$ cat src/rtl/piradip_axis_sample_buffer_reader.sv
// Sample-buffer playback: walks a RAM read port from start to end offset
// and streams words on AXI4-Stream with full backpressure.
//
// Ports:
//   aclk, aresetn          clock, async active-low reset
//   update/active/one_shot control strobe and qualified fields
//   start/end_offset       pass bounds, shadowed on every update
//   i_en, q_en             per-lane I/Q enables, applied at FIFO write
//   stopped, wrap_toggle   status back to the CSR
//   mem_en/addr/rdata      buffer RAM read port (RAM_LATENCY cycles)
//   m_axis_*               AXI4-Stream manager
//
// Build option: PIRADIP_SAMPLE_READER_TLAST_EN drives m_axis_tlast on the
// beat read from the pass end offset; otherwise tlast is tied low.

module piradip_axis_sample_buffer_reader #(
  parameter int STREAM_DATA_WIDTH   = 128,
  parameter int STREAM_OFFSET_WIDTH = 12,
  parameter int RAM_LATENCY         = 2
) (
  input  logic                           aclk,
  input  logic                           aresetn,
  input  logic                           update,
  input  logic                           active,
  input  logic                           one_shot,
  input  logic [STREAM_OFFSET_WIDTH-1:0] start_offset,
  input  logic [STREAM_OFFSET_WIDTH-1:0] end_offset,
  input  logic                           i_en,
  input  logic                           q_en,
  output logic                           stopped,
  output logic                           wrap_toggle,
  output logic                           mem_en,
  output logic [STREAM_OFFSET_WIDTH-1:0] mem_addr,
  input  logic [STREAM_DATA_WIDTH-1:0]   mem_rdata,
  output logic [STREAM_DATA_WIDTH-1:0]   m_axis_tdata,
  output logic                           m_axis_tvalid,
  input  logic                           m_axis_tready,
  output logic                           m_axis_tlast
);

  localparam int DW    = STREAM_DATA_WIDTH;
  localparam int OW    = STREAM_OFFSET_WIDTH;
  localparam int L     = RAM_LATENCY;
  localparam int DEPTH = L + 2;
  localparam int PW    = $clog2(DEPTH);
  localparam int CW    = $clog2(DEPTH + 1);
  localparam int LANES = DW / 32;

  localparam logic [CW:0] DEPTH_V = (CW + 1)'(DEPTH);

  localparam logic [1:0] S_IDLE  = 2'd0;
  localparam logic [1:0] S_RUN   = 2'd1;
  localparam logic [1:0] S_DRAIN = 2'd2;

  logic [1:0]    state;
  logic          sh_one_shot;
  logic [OW-1:0] sh_start;
  logic [OW-1:0] sh_end;
  logic [OW-1:0] ptr;
  logic [OW-1:0] pass_end;
  logic          wrap_q;

  logic [L-1:0]  vpipe;
  logic [DW-1:0] fifo_data [DEPTH];
  logic [PW-1:0] wp;
  logic [PW-1:0] rp;
  logic [CW-1:0] count;
  logic [CW-1:0] inflight;

  logic          trig;
  logic          credit;
  logic          issue;
  logic          at_end;
  logic          push;
  logic          pop;
  logic          drained;
  logic [DW-1:0] masked;

  assign trig   = update & active;
  assign at_end = (ptr == pass_end);
  assign push   = vpipe[L-1];
  assign pop    = m_axis_tvalid & m_axis_tready;

  always_comb begin
    inflight = '0;
    for (int i = 0; i < L; i++)
      inflight = inflight + CW'(vpipe[i]);
  end

  // Reads in flight plus words held may never exceed the FIFO depth,
  // so every returned word has a slot waiting for it.
  assign credit = ({1'b0, inflight} + {1'b0, count}) < DEPTH_V;
  assign issue  = (state == S_RUN) & credit;

  // Leave DRAIN on the cycle the last held word is taken.
  assign drained = (inflight == '0) &&
                   ((count == '0) || ((count == CW'(1)) && pop));

  assign mem_en      = issue;
  assign mem_addr    = ptr;
  assign stopped     = (state == S_IDLE);
  assign wrap_toggle = wrap_q;

  always_ff @(posedge aclk or negedge aresetn) begin
    if (!aresetn) begin
      sh_one_shot <= 1'b0;
      sh_start    <= '0;
      sh_end      <= '1;
    end else if (update) begin
      sh_one_shot <= one_shot;
      sh_start    <= start_offset;
      sh_end      <= end_offset;
    end
  end

  always_ff @(posedge aclk or negedge aresetn) begin
    if (!aresetn) begin
      state    <= S_IDLE;
      ptr      <= '0;
      pass_end <= '0;
      wrap_q   <= 1'b0;
    end else if (trig) begin
      // Retrigger beats a coincident end of pass: no toggle.
      state    <= S_RUN;
      ptr      <= start_offset;
      pass_end <= end_offset;
    end else begin
      unique case (state)
        S_IDLE: ;
        S_RUN: begin
          if (issue) begin
            if (at_end) begin
              wrap_q <= ~wrap_q;
              if (sh_one_shot) begin
                state <= S_DRAIN;
              end else begin
                ptr      <= sh_start;
                pass_end <= sh_end;
              end
            end else begin
              ptr <= ptr + OW'(1);
            end
          end
        end
        S_DRAIN: begin
          if (drained)
            state <= S_IDLE;
        end
        default: state <= S_IDLE;
      endcase
    end
  end

  always_ff @(posedge aclk or negedge aresetn) begin
    if (!aresetn) begin
      vpipe <= '0;
    end else begin
      vpipe[0] <= issue;
      for (int i = 1; i < L; i++)
        vpipe[i] <= vpipe[i-1];
    end
  end

  always_comb begin
    masked = mem_rdata;
    for (int k = 0; k < LANES; k++) begin
      if (!i_en) masked[32*k +: 16]      = '0;
      if (!q_en) masked[32*k + 16 +: 16] = '0;
    end
  end

  always_ff @(posedge aclk or negedge aresetn) begin
    if (!aresetn) begin
      wp    <= '0;
      rp    <= '0;
      count <= '0;
    end else begin
      if (push)
        wp <= (wp == PW'(DEPTH - 1)) ? '0 : wp + PW'(1);
      if (pop)
        rp <= (rp == PW'(DEPTH - 1)) ? '0 : rp + PW'(1);
      count <= count + CW'(push) - CW'(pop);
    end
  end

  always_ff @(posedge aclk) begin
    if (push)
      fifo_data[wp] <= masked;
  end

  assign m_axis_tvalid = (count != '0);
  assign m_axis_tdata  = m_axis_tvalid ? fifo_data[rp] : '0;

`ifdef PIRADIP_SAMPLE_READER_TLAST_EN
  logic [L-1:0] lpipe;
  logic         fifo_last [DEPTH];

  always_ff @(posedge aclk or negedge aresetn) begin
    if (!aresetn) begin
      lpipe <= '0;
    end else begin
      lpipe[0] <= issue & at_end;
      for (int i = 1; i < L; i++)
        lpipe[i] <= lpipe[i-1];
    end
  end

  always_ff @(posedge aclk) begin
    if (push)
      fifo_last[wp] <= lpipe[L-1];
  end

  assign m_axis_tlast = m_axis_tvalid & fifo_last[rp];
`else
  assign m_axis_tlast = 1'b0;
`endif

endmodule
$ cat config.mk
export PLATFORM = asap7
export DESIGN_NAME = piradip_axis_sample_buffer_reader
export DESIGN_NICKNAME = d
export VERILOG_FILES = /design/src/rtl/piradip_axis_sample_buffer_reader.sv
export SDC_FILE = /design/constraint.sdc
export NUM_CORES = 1
export LEC_CHECK = 0
export ABC_CLOCK_PERIOD_IN_PS = 1335
export BUFFER_PORTS_ARGS = -buffer_cell BUFx4_ASAP7_75t_R
export CAP_MARGIN = 20
export CORE_MARGIN = 1.5
export CORE_UTILIZATION = 28
export CORNER = WC
export DETAILED_ROUTE_END_ITERATION = 12
export SLEW_MARGIN = 20
export SYNTH_ARGS = -nofsm -noshare
export SYNTH_HDL_FRONTEND = slang
export SYNTH_SLANG_ARGS = --single-unit
$ cat constraint.sdc
# times in ps, capacitances in fF
create_clock -name aclk -period 1335 [get_ports aclk]
set_clock_uncertainty 15 [all_clocks]
set_input_delay 333.75 -clock aclk [delete_from_list [all_inputs] [get_ports aclk]]
set_output_delay 333.75 -clock aclk [all_outputs]
set_load 2 [all_outputs]
# == Word level (Yosys, flattened, before mapping) ==
# Memories as Yosys holds them, arrays and structs flattened.
# Cells that the tools add are included.
# word_totals
reg_bits,61
mem_count,1
in_bits,160
wordCells,81
ram_bits,512
# mem_list
memory,words,word_bits,rd,rd_clocked_by_memory_dff,write_ports,line_no,rtl
fifo_data,4,128,1,0,1,64,logic [DW-1:0] fifo_data [DEPTH];
# classes
n_reduce_logical,14
n_lt_le_gt_ge,1
addsub,7
bitwise,5
n_eq_ne,13
n_mux,29
# ops
operator,count
128-bit 2-to-1 mux,1
16-bit 2-to-1 mux,8
12-bit 2-to-1 mux,10
"3-bit inequality test, second input constant",5
2-bit 2-to-1 mux,7
"12-bit by 1-bit adder with 12-bit output, second input constant",1
12-bit == test,1
4-bit AND reduction,2
"2-bit == test, second input constant",3
3-bit zero test,2
2-bit case mux with 3 select lines,1
2-bit nonzero test,3
5-bit AND reduction,1
"2-bit by 1-bit adder with 2-bit output, second input constant",2
2-bit by 3-bit adder with 4-bit output,1
"4-bit by 3-bit less-than comparator with 1-bit output, second input constant",1
"2-bit by 1-bit inequality test with 1-bit output, second input constant",2
3-bit by 1-bit adder with 3-bit output,1
1-bit AND,3
"3-bit by 1-bit == test with 1-bit output, second input constant",1
3-bit AND reduction,1
3-bit nonzero test,1
3-bit by 1-bit subtractor with 3-bit output,1
1-bit by 1-bit adder with 2-bit output,1
other kinds (6),9

# == Logic depth before layout (Yosys ltp) ==
# depth
word_depth,8
depth_mapped,8
ltp_nobuf,8

# == Least setup slack after synthesis ==
# OpenSTA, ideal clock, no wires.
# synth_path
path_type,flip-flop to output port
from,register rp[0]
to,output port m_axis_tdata[0]
stages_incl_launch_ff,7
arrival_time_ps,340.9
slack_ps,645.4
t_required_ps,986.2
path_cell_list,DFFASRHQNx1 -> BUFx2 -> BUFx2 -> BUFx2 -> NAND2x1 -> OA211x2 -> OA21x2
# synth_between
elab_chain_len,2
# synth_lines
item,line_no,rtl
from (decl),66,logic [PW-1:0] rp;
from (signal assigned),181,rp <= (rp == PW'(DEPTH - 1)) ? '0 : rp + PW'(1);
memory 4 x 128 bit,--,
128-bit 2-to-1 mux,192,assign m_axis_tdata = m_axis_tvalid ? fifo_data[rp] : '0;
to (decl),35,"output logic [STREAM_DATA_WIDTH-1:0] m_axis_tdata,"
# Every way passes these cells.

# == Worst setup path after layout ==
# layout_path
from,register rp[0]
to,output port m_axis_tdata[117]
# The elaborated chain is that of the path after synthesis.

==> qor.txt <==
WP data arrival - 669 ps
Drt pass-1 iters - 4
Top sig layer - M5
Hold_ws - 73.88 ps
Cell Rows - 138
Cell variety after synth - 37
Cts hold-fix bufs - 0
Cell mode on critical path - BUFx5
Sequential fraction of the synthesis area - 43.63%
Worst skew pair latency - 135 ps
FFs w/ async S/R, synth - 10.65%
DR WL M4 - 770 µm
Min-delay src - vpipe[0]
Synthesis-to-layout area growth - 12.63%
Slowest cell on the critical path - DFFASRHQNx1
Final wirelength - 9140 µm
RSZ-0062 raised after global routing - false
Synth Instances - 3133
Root Driver - BUFx8
Largest net degree at the start of global routing - 97
MaxCap Viol Count - 0
Slew Viols, Final - 0
Vias in the first global route - 23.34k
Port Buf Inserts - 303
Hold endpoint - vpipe[1]
Post-synth top area share - 37.77%
Reg-to-Reg Start - vpipe[1]
Most numerous cell in the Yosys netlist - AO21x1
M2 WL - 4008 µm
Shortest period the worst path allows - 1018 ps
CTS buffer count - 38
FMAX - 982.1 MHz
Hpwl dp - 5895 µm
Reg2reg setup slack - 648 ps
Worst reg2reg endpoint - fifo_data[1][73]
Final Hold Vio Count - 0
Data required time of the critical path - 986 ps
Setup Fix Bufs, Post-CTS - 0
Drt wl/cell - 2.463 µm
Hold path depth - 1
Main synth FF type - DFFHQNx1
Worst min path class - flop to flop
Core area - 0.001398 mm²
Critical-path cell list - BUFx5 > BUFx5 > NAND2x1 > OA211x2 > OA21x2 > BUFx4
Synthesized area - 395.2 µm²
Syn avg cell area - 0.1262 µm²
Maximum buffer depth of the clock tree - 3
Yosys top cell by area - DFFHQNx1
DR vias/cell - 7.071
Power per Cell Area - 5281 mW/mm²
Worst Setup Start Kind - flop
Die height - 40.57 µm
# setup viols final - 0
Tcrit/Tclk final - 76.27%
Diodes inserted - 0
Commonest cells post-synth - AO21x1, NOR2x1, DFFHQNx1, INVx1, NAND2x1
CP max stage delay - 137 ps
CP Class - flop to output port
Initial DRC Count - 569
Status - complete, no violations
CTS sink cnt - 573
Synth top area cells - DFFHQNx1, AO21x1, NOR2x1, OA211x2, DFFASRHQNx1
DRC violations left - 0
Peak supply drop - 2028 µV
Layout Nets - 3500
Die W - 40.57 µm
Share of cells above drive strength 1 - 30.46%
Initial core utilization - 28.26%
Via count - 26.24k
Worst Max-Slew Pin Slew - 244.4 ps
R2R depth - 7
Post-DRT Antenna Nets - 0
Ports - 305
Crit end category - output port
Slew margin rel. - 23.61%
GR Overflow Total - 0
CTS clk-pin slew, worst paths - 22 ps
Post-cts gate resize count - 0
Crit path max fanout - 60
Static leakage - 5.396 µW
FF+latch count, synth - 573
Global-route wire length before repair - 13690 µm
H-tree lvl count - 2
Yosys synthesis warning count - 1
GR Util All Layers - 6.463%
GPL Wtd Cong - 0.5267
Die ar. - 0.001646 mm²
M3 WL - 4101 µm
CTS tree - done
TNS Setup - 0 ps
==> worst max-delay path: cells and delay by family (launching register included) <==
family                 cells  cell delay, ps
buffers and inverters      3             226
DFF                        1             137
AOI/OAI and AO/OA          2             102
and+or+nand+nor            1              25
==> worst max-delay path by stage <==
stage	start	to	slack, ps	cells after the start
after detailed placement	rp[0]	m_axis_tdata[75]	466	6
after global placement	rp[0]	m_axis_tdata[75]	472	6
after floorplan	rp[0]	m_axis_tdata[0]	645	6
after global routing	rp[0]	m_axis_tdata[76]	275	6
after CTS	rp[0]	m_axis_tdata[75]	311	6
final	rp[0]	m_axis_tdata[117]	317	6
==> area by class of cell <==
class                      instances  area, µm²
fill                            6359      953.2
multi-input combinational       2002      190.6
sequential                       573      172.4
timing repair buffer             355      39.31
clock buffer                      56      15.05
inverter                         307      13.47
tap                              346      10.09
tie                               62      2.712
clock inverter                    10      1.443
==> per-stage QoR <==
| step | setup WS, ps | cells | utilization [%] | total power, µW | cell area (µm²) |
|---|---|---|---|---|---|
| after floorplan | 645.4 | 3193 | - | 1754 | 397.9 |
| after detailed placement | 466.4 | 3637 | 30.47 | 2025 | 426.1 |
| after CTS | 311.4 | 3703 | 31.65 | 2362 | 442.6 |
| final | 316.8 | 3711 | 31.83 | 2351 | 445.1 |
| after global placement | 472.0 | 3633 | 30.37 | 2015 | 424.6 |
| after global routing | 275.0 | 3711 | 31.83 | 2451 | 445.1 |
==> metal layers <==
metal  track usage (%)  up-vias
M1                   -    10586
M2               15.86    14344
M3               12.34     1103
M4               2.083      208
M5               1.294        0
M6                   0        0
M7                   0        -
==> logic make-up after synthesis <==
| group | Yosys count | share of synthesized area (%) |
|---|---|---|
| xor gates and xnor gates | 38 | 1.546 |
| adders and majority gates | 2 | 0.08485 |
| and+or+nand+nor | 989 | 22.02 |
| AOI/OAI and AO/OA | 973 | 24.59 |
| other | 2 | 0.02213 |
| buffers and inverters | 556 | 8.116 |
| DFF | 573 | 43.63 |
==> sequential cells by signal, indices dropped and copies added, names as in the netlist <==
name         count
wp               2
vpipe            2
rp               2
sh_one_shot      1
mem_addr        12
fifo_data      512
pass_end        12
sh_start        12
state            2
sh_end          12
count            3
wrap_toggle      1
==> report_power, final <==
part	internal, µW	leakage [µW]	switching (µW)
clock	188	0.341	150
combinational	636	3.46	514
sequential	721	1.59	135
total	1550	5.40	799
==> placed cells by master (no fill, tap or decap), types with 15 or more instances in the layout <==
master | Yosys | final
DFFHQNx1 | 512 | 512
TIEHIx1 | 1 | 61
NOR2x1 | 531 | 531
DFFASRHQNx1 | 61 | 61
NAND2x1 | 264 | 264
OA21x2 | 137 | 137
AND2x2 | 149 | 149
BUFx16f | 0 | 45
XNOR2x2 | 24 | 24
BUFx4 | 0 | 303
BUFx5 | 0 | 15
OA211x2 | 257 | 257
INVx1 | 307 | 306
AO21x1 | 543 | 543
(Power assumes the default switching activity.)
